[config.mk]
export PLATFORM = ihp-sg13g2
export DESIGN_NAME = alu_seq
export DESIGN_NICKNAME = d
export VERILOG_FILES = /design/src/rtl/alu_pkg.sv /design/src/rtl/alu_shift_unit.sv /design/src/rtl/alu_seq.sv
export SDC_FILE = /design/constraint.sdc
export NUM_CORES = 1
export LEC_CHECK = 0
export ABC_CLOCK_PERIOD_IN_PS = 5100
export BUFFER_PORTS_ARGS = -buffer_cell sg13g2_buf_4
export CAP_MARGIN = 10
export CORE_ASPECT_RATIO = 0.75
export CORE_MARGIN = 24
export CORE_UTILIZATION = 35
export DETAILED_ROUTE_END_ITERATION = 6
export GPL_TIMING_DRIVEN = 0
export PLACE_DENSITY = 0.51
export SYNTH_ARGS = -nofsm -noshare
export SYNTH_HDL_FRONTEND = slang
export SYNTH_HIERARCHICAL = 1
export SYNTH_SLANG_ARGS = --single-unit
[constraint.sdc]
create_clock -name clk -period 5.1 [get_ports clk]
set_input_delay 1.02 -clock clk [delete_from_list [all_inputs] [get_ports clk]]
set_output_delay 1.02 -clock clk [all_outputs]
set_load 0.02 [all_outputs]
[src/rtl/alu_pkg.sv]
// Shared opcode encodings and shifter FSM states for the sequential ALU.
// The ALU_BARREL_SHIFT_EN build leaves the shift state type unused.
package alu_pkg;

  localparam logic [2:0] OP_AND = 3'b000;
  localparam logic [2:0] OP_OR  = 3'b001;
  localparam logic [2:0] OP_XOR = 3'b010;
  localparam logic [2:0] OP_NOR = 3'b011;
  localparam logic [2:0] OP_ADD = 3'b100;
  localparam logic [2:0] OP_SUB = 3'b101;
  localparam logic [2:0] OP_SLT = 3'b110;
  localparam logic [2:0] OP_SLL = 3'b111;

  typedef enum logic {
    ST_IDLE  = 1'b0,
    ST_SHIFT = 1'b1
  } shift_state_e;

endpackage

[src/rtl/alu_shift_unit.sv]
// Iterative left shifter: one bit per cycle, with a finish strobe on the last shift edge.
// It is not instantiated when ALU_BARREL_SHIFT_EN is defined.
module alu_shift_unit
  import alu_pkg::*;
#(
  parameter int WIDTH = 32,
  parameter int SH_W  = $clog2(WIDTH)
) (
  input  logic             clk,
  input  logic             rst,
  input  logic             load,
  input  logic [WIDTH-1:0] load_data,
  input  logic [SH_W-1:0]  load_amt,
  output logic             busy,
  output logic             finish,
  output logic [WIDTH-1:0] result
);

  localparam logic [SH_W-1:0] CNT_ONE = SH_W'(1);

  shift_state_e     state_q, state_d;
  logic [WIDTH-1:0] shreg_q, shreg_d;
  logic [SH_W-1:0]  cnt_q, cnt_d;

  always_ff @(posedge clk) begin
    if (rst) begin
      state_q <= ST_IDLE;
      shreg_q <= '0;
      cnt_q   <= '0;
    end else begin
      state_q <= state_d;
      shreg_q <= shreg_d;
      cnt_q   <= cnt_d;
    end
  end

  always_comb begin
    state_d = state_q;
    shreg_d = shreg_q;
    cnt_d   = cnt_q;
    finish  = 1'b0;
    case (state_q)
      ST_IDLE: begin
        if (load) begin
          shreg_d = load_data;
          cnt_d   = load_amt;
          state_d = ST_SHIFT;
        end
      end
      ST_SHIFT: begin
        shreg_d = shreg_q << 1;
        cnt_d   = cnt_q - CNT_ONE;
        // The edge that performs the final shift also retires the result.
        if (cnt_q == CNT_ONE) begin
          finish  = 1'b1;
          state_d = ST_IDLE;
        end
      end
      default: state_d = ST_IDLE;
    endcase
  end

  assign busy   = (state_q == ST_SHIFT);
  assign result = shreg_q << 1;

endmodule

[src/rtl/alu_seq.sv]
// Registered 8-operation ALU with iterative SLL and an LED byte view of the result.
// Define ALU_BARREL_SHIFT_EN to make SLL single-cycle (no busy, no shift FSM).
module alu_seq
  import alu_pkg::*;
#(
  parameter int WIDTH = 32
) (
  input  logic             clk,
  input  logic             rst,
  input  logic             start,
  input  logic [2:0]       ALU_OP,
  input  logic [WIDTH-1:0] A,
  input  logic [WIDTH-1:0] B,
  input  logic [2:0]       F_LED_SW,
  output logic [WIDTH-1:0] F,
  output logic             OF,
  output logic             ZF,
  output logic             busy,
  output logic             done,
  output logic [7:0]       LED
);

  localparam int SH_W = $clog2(WIDTH);

  logic [WIDTH-1:0] f_q, f_d;
  logic             of_q, of_d;
  logic             zf_q, zf_d;
  logic             done_q, done_d;

  logic [SH_W-1:0]  shamt;
  logic [WIDTH-1:0] sum, diff, op_res, sh_result;
  logic             op_of, slt, accept, sh_load, sh_finish, busy_w;

  assign shamt  = A[SH_W-1:0];
  assign sum    = A + B;
  assign diff   = A - B;
  assign slt    = $signed(A) < $signed(B);
  assign accept = start & ~busy_w;

`ifdef ALU_BARREL_SHIFT_EN
  assign busy_w    = 1'b0;
  assign sh_load   = 1'b0;
  assign sh_finish = 1'b0;
  assign sh_result = '0;
`else
  assign sh_load = accept && (ALU_OP == OP_SLL) && (shamt != '0);

  alu_shift_unit #(
    .WIDTH(WIDTH),
    .SH_W (SH_W)
  ) u_shift (
    .clk      (clk),
    .rst      (rst),
    .load     (sh_load),
    .load_data(B),
    .load_amt (shamt),
    .busy     (busy_w),
    .finish   (sh_finish),
    .result   (sh_result)
  );
`endif

  always_comb begin
    op_res = '0;
    op_of  = 1'b0;
    case (ALU_OP)
      OP_AND: op_res = A & B;
      OP_OR:  op_res = A | B;
      OP_XOR: op_res = A ^ B;
      OP_NOR: op_res = ~(A | B);
      OP_ADD: begin
        op_res = sum;
        op_of  = (A[WIDTH-1] == B[WIDTH-1]) && (sum[WIDTH-1] != A[WIDTH-1]);
      end
      OP_SUB: begin
        op_res = diff;
        op_of  = (A[WIDTH-1] != B[WIDTH-1]) && (diff[WIDTH-1] != A[WIDTH-1]);
      end
      OP_SLT: op_res = {{(WIDTH-1){1'b0}}, slt};
      OP_SLL: op_res = B << shamt;
      default: op_res = '0;
    endcase
  end

  // F and flags move only on an edge that also raises done.
  always_comb begin
    f_d    = f_q;
    of_d   = of_q;
    zf_d   = zf_q;
    done_d = 1'b0;
    if (sh_finish) begin
      f_d    = sh_result;
      of_d   = 1'b0;
      zf_d   = (sh_result == '0);
      done_d = 1'b1;
    end else if (accept && !sh_load) begin
      f_d    = op_res;
      of_d   = op_of;
      zf_d   = (op_res == '0);
      done_d = 1'b1;
    end
  end

  always_ff @(posedge clk) begin
    if (rst) begin
      f_q    <= '0;
      of_q   <= 1'b0;
      zf_q   <= 1'b0;
      done_q <= 1'b0;
    end else begin
      f_q    <= f_d;
      of_q   <= of_d;
      zf_q   <= zf_d;
      done_q <= done_d;
    end
  end

  // Byte lanes beyond WIDTH/8 read as zero.
  logic [7:0] led_bytes [8];
  for (genvar gi = 0; gi < 8; gi++) begin : g_led
    if (gi < WIDTH / 8) begin : g_on
      assign led_bytes[gi] = f_q[8*gi +: 8];
    end else begin : g_off
      assign led_bytes[gi] = 8'h00;
    end
  end

  assign LED  = led_bytes[F_LED_SW];
  assign F    = f_q;
  assign OF   = of_q;
  assign ZF   = zf_q;
  assign busy = busy_w;
  assign done = done_q;

endmodule
==> summary.txt, run 1 <==
Layout
  • Filler instances: 4057
  • Area Growth Syn to Fin: 16.5%
  • Nets: 2210
  • Layout cell share with drive strength beyond 1: 0.0924
  • Layout Cells excl Fill: 2143
  • Fin util: 0.414
  • Antenna Cells: 0

Yosys
  • Compound-gate portion of the synthesized area: 0.256
  • Most frequent cell after synthesis: o21ai_1
  • Post-synth top area share: 0.164
  • Yosys cell types: 40
  • Area leader, netlist: dfrbpq_1
  • Simple-gate share of the synthesized area: 0.297
  • Synth top cells by count: 256 x o21ai_1, 184 x nor2_1, 172 x nand2_1
  • Synth warnings: 4
  • Seq/Total Area, Yosys: 0.164
  • Synth Instances: 1826
  • Synth area leaders: dfrbpq_1 16%, o21ai_1 11%, a21oi_1 7.0%
  • Largest family of logic cells by synthesized area: simple AND/OR/NAND/NOR gates
  • Cell area after synthesis: 21500 µm²
  • Post-synth top flop: dfrbpq_1
  • Mux share of post-synthesis cell area: 0.113
  • Xor/xnor share of the synthesized area: 0.0501
  • Yosys reg bits: 72
  • Synth Area per Inst: 11.8 µm²

CTS
  • H-tree levels: 4
  • Post-CTS sizing: 0
  • Clock Path Buffers: 2
  • Post-CTS Setup Inserts: 0
  • Worst-path clk slew: 0.02 ns
  • # hold bufs at CTS: 0
  • Clock Latency Late Sink: 0.22 ns
  • Clk root buf: buf_16
  • Clock tree from TritonCTS: built
  • Num CTS Buffers: 17
  • CTS Sinks: 72

Setup path
  • Flop2flop setup slack: 2.26 ns
  • CP Data Required Time: 5.19 ns
  • CP Class: input port to register
  • Crit. End Element: register
  • Worst r2r dst: ZF$_SDFFE_PP0P_
  • Worst EP arrival: 5.02 ns
  • Crit path launch type: input port
  • R2R cell count: 15
  • FF-to-FF Start: u_shift/busy$_SDFF_PP0_
  • Worst Path Max Fanout: 8

Timing
  • Max-fanout violation count: 1
  • Final setup vio count: 0
  • Worst-margin pin slew: 0.485 ns
  • Minimum clock period: 4.93 ns
  • Fmax: 0.203 GHz
  • Clock skew: 0.00975 ns
  • Normalized max-slew margin: 0.807
  • Period utilization: 0.967
  • Fin Setup TNS: 0 ns
  • Fin. Hold Viols: 0
  • RSZ-0062 raised after global routing: no
  • Final setup margin: 0.167 ns
  • Max-slew violations: 0

Min path
  • HP Class: register to register
  • Hold path startpoint: u_shift/cnt_q[4]$_SDFFE_PP0P_
  • Hold Crit Depth: 1
  • Hold Path End: u_shift/cnt_q[4]$_SDFFE_PP0P_

Global route
  • First-pass GRT wire length: 116000 µm
  • Number of global-route vias before repair: 14600
  • Largest net degree at the start of global routing: 17
  • Antenna violations before repair: 0
  • GRT Overall Usage: 0.119
  • GRT overflow: 0

Power and ir drop
  • Net Switching: 0.745 mW
  • Worst IR Drop VDD: 0.00197 V
  • Sw frac: 0.313
  • Comb pwr share: 0.354
  • Leak pwr: 2310 nW
  • Pwr Density: 95.1 nW/µm²
  • Seq pwr share: 0.354
  • Overall Power: 2.38 mW
  • Int Pwr: 1.63 mW
  • Clk pwr share: 0.292

Placement
  • Port Buffers: 85
  • DP Worst Slack: 0.127 ns
  • DP Wirelength: 70000 µm
  • Placed insts: 2118
  • Placer Congestion: 0.531

Run status
  • Failing checks: fanout limit
  • Status: finished with violations

Drt
  • Post-route ant nets: 0
  • Drt drc: 0
  • Final WL: 81500 µm
  • Vias/cell: 6.77
  • DRT Pass-1 Iters: 5
  • 1st-iter DRT viols: 1173
  • DR vias: 14500
  • Detailed-route wire length per cell: 38.0 µm

Die
  • Cell Rows: 56
  • Die H: 262 µm
  • Num ports: 117
  • Die footprint: 87600 µm²
  • Die width: 334 µm
  • Core Box Area: 60500 µm²
  • TAP cells: 0
  • Initial core utilization: 0.355

Flow run
  • Max-Cap Viols: 0
how the worst max path moves through the flow:
stage,start,endpoint,slack (ns)
final,ALU_OP[0],ZF$_SDFFE_PP0P_,0.17
after global placement,A[0],ZF$_SDFFE_PP0P_,0.64
after floorplan,A[0],ZF$_SDFFE_PP0P_,1.82
after global routing,ALU_OP[0],ZF$_SDFFE_PP0P_,0.07
after detailed placement,ALU_OP[0],ZF$_SDFFE_PP0P_,0.13
after CTS,ALU_OP[0],ZF$_SDFFE_PP0P_,0.39
critical path, cell delays in order:
cell,delay [ns]
buf_1,0.11
buf_2,0.12
buf_1,0.19
buf_2,0.14
buf_1,0.22
buf_2,0.19
buf_1,0.29
buf_2,0.20
buf_1,0.27
buf_2,0.17
buf_1,0.29
buf_1,0.19
buf_1,0.30
xor2_1,0.13
o21ai_1,0.13
o21ai_1,0.09
a221oi_1,0.21
nand4_1,0.35
nor4_2,0.17
nand4_1,0.11
o21ai_1,0.11
state kept, by name (all words and copies together), names as in the netlist:
name and cells:
F 32, OF 1, done 1, u_shift/cnt_q 5, u_shift/busy 1, u_shift/shreg_q 31, ZF 1
cell type report:
class	count	area (µm²)	area share
tie	73	530	0.0212
multi-input combinational	1462	15400	0.615
timing repair buffer	222	2230	0.0891
clock buffer	17	771	0.0308
buffer	235	2240	0.0894
inverter	54	296	0.0118
clock inverter	8	43.5	0.00174
sequential	72	3530	0.141
layer usage:
| layer | routed length, µm | global-route usage |
|---|---|---|
| Metal2 | 33800 | 0.240 |
| Metal3 | 42600 | 0.228 |
| Metal4 | 3970 | 0.00209 |
| Metal5 | 1120 | 0.00521 |
power groups by stage:
| stage | clock network, mW | logic, mW | registers [mW] |
|---|---|---|---|
| finish | 0.695 | 0.841 | 0.842 |
| global route | 0.725 | 0.904 | 0.846 |
| CTS | 0.701 | 0.822 | 0.843 |
| detailed placement | 0 | 0.818 | 0.849 |
| global placement | 0 | 0.778 | 0.848 |
| floorplan | 0 | 0.527 | 0.845 |
cells in the final DEF, fill, tap and decap left out, types with 49 or more instances in the layout:
master | synthesis | final
nand2_1 | 172 | 172
buf_4 | 13 | 98
a21oi_1 | 166 | 166
mux2_1 | 81 | 81
nor3_1 | 49 | 49
a221oi_1 | 65 | 65
tiehi | 2 | 72
nor2b_1 | 49 | 49
nor2_1 | 184 | 184
nand2b_1 | 69 | 69
dfrbpq_1 | 72 | 72
buf_1 | 158 | 295
inv_1 | 53 | 61
o21ai_1 | 256 | 256
cells by family after synthesis:
kind of cell	Yosys count
muxes	106
other	3
xor gates and xnor gates	74
buffers and inverters	289
DFF	72
AOI/OAI and AO/OA	549
and+or+nand+nor	733
metrics by stage:
stage	area, µm²	hold slack (ns)
after global placement	23200	0.311
final	25000	0.326
after floorplan	22000	0.288
after detailed placement	24200	0.318
after CTS	25000	0.314
after global routing	25000	0.351
No activity file was read; power rests on OpenSTA's default activity.
==> run 2, diff against run 1 <==
--- a/config.mk
+++ b/config.mk
@@ -5,6 +5,7 @@
 export SDC_FILE = /design/constraint.sdc
 export NUM_CORES = 1
 export LEC_CHECK = 0
+export ABC_AREA = 1
 export ABC_CLOCK_PERIOD_IN_PS = 5100
 export BUFFER_PORTS_ARGS = -buffer_cell sg13g2_buf_4
 export CAP_MARGIN = 10
@@ -13,7 +14,7 @@
 export CORE_UTILIZATION = 35
 export DETAILED_ROUTE_END_ITERATION = 6
 export GPL_TIMING_DRIVEN = 0
-export PLACE_DENSITY = 0.51
+export PLACE_DENSITY = 0.52
 export SYNTH_ARGS = -nofsm -noshare
 export SYNTH_HDL_FRONTEND = slang
 export SYNTH_HIERARCHICAL = 1
==> run 2 against run 1 <==
- the run still ends with fanout limit unresolved
- die area fell by 19%
- first-iteration DRC count down 43%
- non-clock buffer count is 191 lower
- area after synthesis shrank 23%
- synthesized cell count decreased by 15%
- sequential power decreased by 2.5%
- highest routed layer is now Metal4
- global-route usage decreased by 1.4 points
- largest cell class unchanged
- clock skew shrank 0.0020 ns
- final cell count shrank 14%
==> summary.txt, run 2 <==
Drt
  • Drt drc: 0
  • DR vias: 11100
  • Metal3 Wirelength: 30200 µm
  • 1st-iter DRT viols: 669
  • DRT Pass-1 Iters: 5
  • Detailed-route wire length per cell: 30.9 µm
  • Vias/cell: 6.06
  • Metal4 wire len: 1740 µm
  • Post-route ant nets: 0
  • Final WL: 56700 µm
  • WL Metal2: 24800 µm

Power and ir drop
  • Worst IR Drop VDD: 0.00212 V
  • Clk pwr share: 0.334
  • Net Switching: 0.586 mW
  • Sw frac: 0.283
  • Int Pwr: 1.48 mW
  • Leak pwr: 1720 nW
  • Seq pwr share: 0.397
  • Pwr Density: 103 nW/µm²
  • Comb pwr share: 0.270

Timing
  • Final setup vio count: 0
  • Worst-margin pin slew: 0.507 ns
  • Fmax: 0.223 GHz
  • Max-fanout violation count: 1
  • Period utilization: 0.880
  • Fin. Hold Viols: 0
  • Minimum clock period: 4.49 ns
  • Normalized max-slew margin: 0.798
  • Max-slew violations: 0
  • Clock skew: 0.00776 ns
  • RSZ-0062 raised after global routing: no
  • Fin Setup TNS: 0 ns

Setup path
  • Bufs and invs on worst path: 6
  • Worst Path Max Fanout: 8
  • Worst path max stage delay: 0.18 ns
  • CP Class: input port to register
  • CP Data Required Time: 5.28 ns
  • Crit. End Element: register
  • Worst EP arrival: 4.67 ns
  • Crit-path most repeated cell: nor2_1
  • Crit path launch type: input port
  • Slowest stage cell, crit path: buf_1
  • Crit path max-delay family: simple AND/OR/NAND/NOR gates

Placement
  • Placer Congestion: 0.541
  • DP Wirelength: 49300 µm
  • Port Buffers: 110

Die
  • TAP cells: 0
  • Cell Rows: 49
  • Die width: 299 µm
  • Num ports: 117
  • Initial core utilization: 0.357
  • Die footprint: 70800 µm²
  • Core Box Area: 46500 µm²
  • Die H: 237 µm

Flow run
  • Max-Cap Viols: 0

Yosys
  • Synth top cells by count: 249 x nand2_1, 204 x nor2_1, 169 x a21oi_1
  • Yosys cell types: 38
  • Synth Instances: 1560
  • Most frequent cell after synthesis: nand2_1
  • Synth Area per Inst: 10.6 µm²
  • Post-synth top area share: 0.213
  • Cell area after synthesis: 16600 µm²
  • Post-synth top flop: dfrbpq_1
  • Synth warnings: 4
  • Synth area leaders: dfrbpq_1 21%, nand2_1 11%, a21oi_1 9.2%
  • Area leader, netlist: dfrbpq_1
  • Yosys reg bits: 72
  • Seq/Total Area, Yosys: 0.213

CTS
  • Clock tree from TritonCTS: built
  • Clock Latency Late Sink: 0.30 ns
  • # hold bufs at CTS: 0
  • Clock Path Buffers: 2
  • Num CTS Buffers: 17
  • Post-CTS Setup Inserts: 0
  • CTS Sinks: 72
  • Post-CTS sizing: 0
  • Worst-path clk slew: 0.03 ns
  • Clk root buf: buf_8
  • H-tree levels: 4

Run status
  • Status: finished with violations
  • Failing checks: fanout limit

Layout
  • Area Growth Syn to Fin: 20.6%
  • Fin util: 0.431
  • Most common cell after layout, fill and taps aside: nand2_1
  • Filler instances: 3138
  • Layout cell share with drive strength beyond 1: 0.147
  • Max reg flops: 32
  • Area of the multi-input gates: 11300 µm²
  • Most frequent cells in the layout: 249 x nand2_1, 204 x nor2_1, 169 x a21oi_1, 159 x inv_1, 150 x o21ai_1
  • Nets: 1905
  • Register Area: 3530 µm²
  • Antenna Cells: 0

Global route
  • Antenna violations before repair: 0
  • GRT overflow: 0
  • Largest net degree at the start of global routing: 17
  • First-pass GRT wire length: 83800 µm
  • Number of global-route vias before repair: 11600
  • GRT Overall Usage: 0.105

Min path
  • HP Class: register to register
## run 2: cell types whose count changed after synthesis, sizes merged, moves of 29 or more
cell   delta
mux2     -77
buf     -152
o21ai   -106
xor2     -45
nor2     +34
nand3    +37
nand2   +153
inv     +105
and2     -29
## run 2: routing by layer
metal   up-vias  part of all wire  GRT usage
Metal3      250              0.53      0.204
Metal1     5733                 -          -
Metal4        0             0.031          0
Metal2     5162              0.44      0.218
Metal5        -                 0          0
## run 2: layout make-up
cell class,instances,share of cell area
inverter,159,0.0458
timing repair buffer,183,0.106
multi-input combinational,1243,0.563
clock buffer,17,0.0374
tie,73,0.0265
sequential,72,0.176
clock inverter,8,0.00217
buffer,83,0.0423
## run 2: worst paths after layout
| check | slack, ns | end | startpoint | cells past startpoint |
|---|---|---|---|---|
| hold reg to reg | 0.31 | u_shift/cnt_q[4]$_SDFFE_PP0P_ | u_shift/cnt_q[4]$_SDFFE_PP0P_ | 2 |
| hold / removal | 0.31 | u_shift/cnt_q[4]$_SDFFE_PP0P_ | u_shift/cnt_q[4]$_SDFFE_PP0P_ | 2 |
| setup / recovery | 0.61 | ZF$_SDFFE_PP0P_ | A[2] | 36 |
| setup reg to reg | 1.44 | ZF$_SDFFE_PP0P_ | u_shift/busy$_SDFF_PP0_ | 35 |
## run 2: power by group through the flow
stage	clock [mW]	combinational (mW)	sequential [mW]
2_1_floorplan	0	0.334	0.830
3_3_place_gp	0	0.535	0.827
3_5_place_dp	0	0.550	0.828
4_1_cts	0.692	0.552	0.821
5_1_grt	0.718	0.616	0.824
6_report	0.690	0.558	0.821
## run 2: stage by stage
step | worst slack, ns | power (mW) | std cells | hold slack [ns] | area [µm²]
2_1_floorplan | 1.47 | 1.16 | 1630 | 0.276 | 17100
3_3_place_gp | 0.463 | 1.36 | 1740 | 0.295 | 18700
3_5_place_dp | 0.358 | 1.38 | 1813 | 0.299 | 19200
4_1_cts | 0.654 | 2.07 | 1838 | 0.308 | 20000
5_1_grt | 0.253 | 2.16 | 1838 | 0.327 | 20000
6_report | 0.614 | 2.07 | 1838 | 0.307 | 20000
## run 2: kinds of logic after synthesis
kind of cell / count (synthesis) / share of synthesized area
AO/OA/AOI/OAI: 426 / 0.255
buffers and inverters: 242 / 0.106
AND/OR/NAND/NOR: 793 / 0.402
other: 3 / 0.00131
flip-flops: 72 / 0.213
XOR/XNOR: 20 / 0.0175
multiplexers: 4 / 0.00437
## run 2: worst reg2reg max path: cells and delay by family, from the launching register on
family	cells	stage delay (ns)
AO/OA/AOI/OAI	2	0.14
buffers and inverters	5	0.60
flip-flops	1	0.22
AND/OR/NAND/NOR	28	2.57
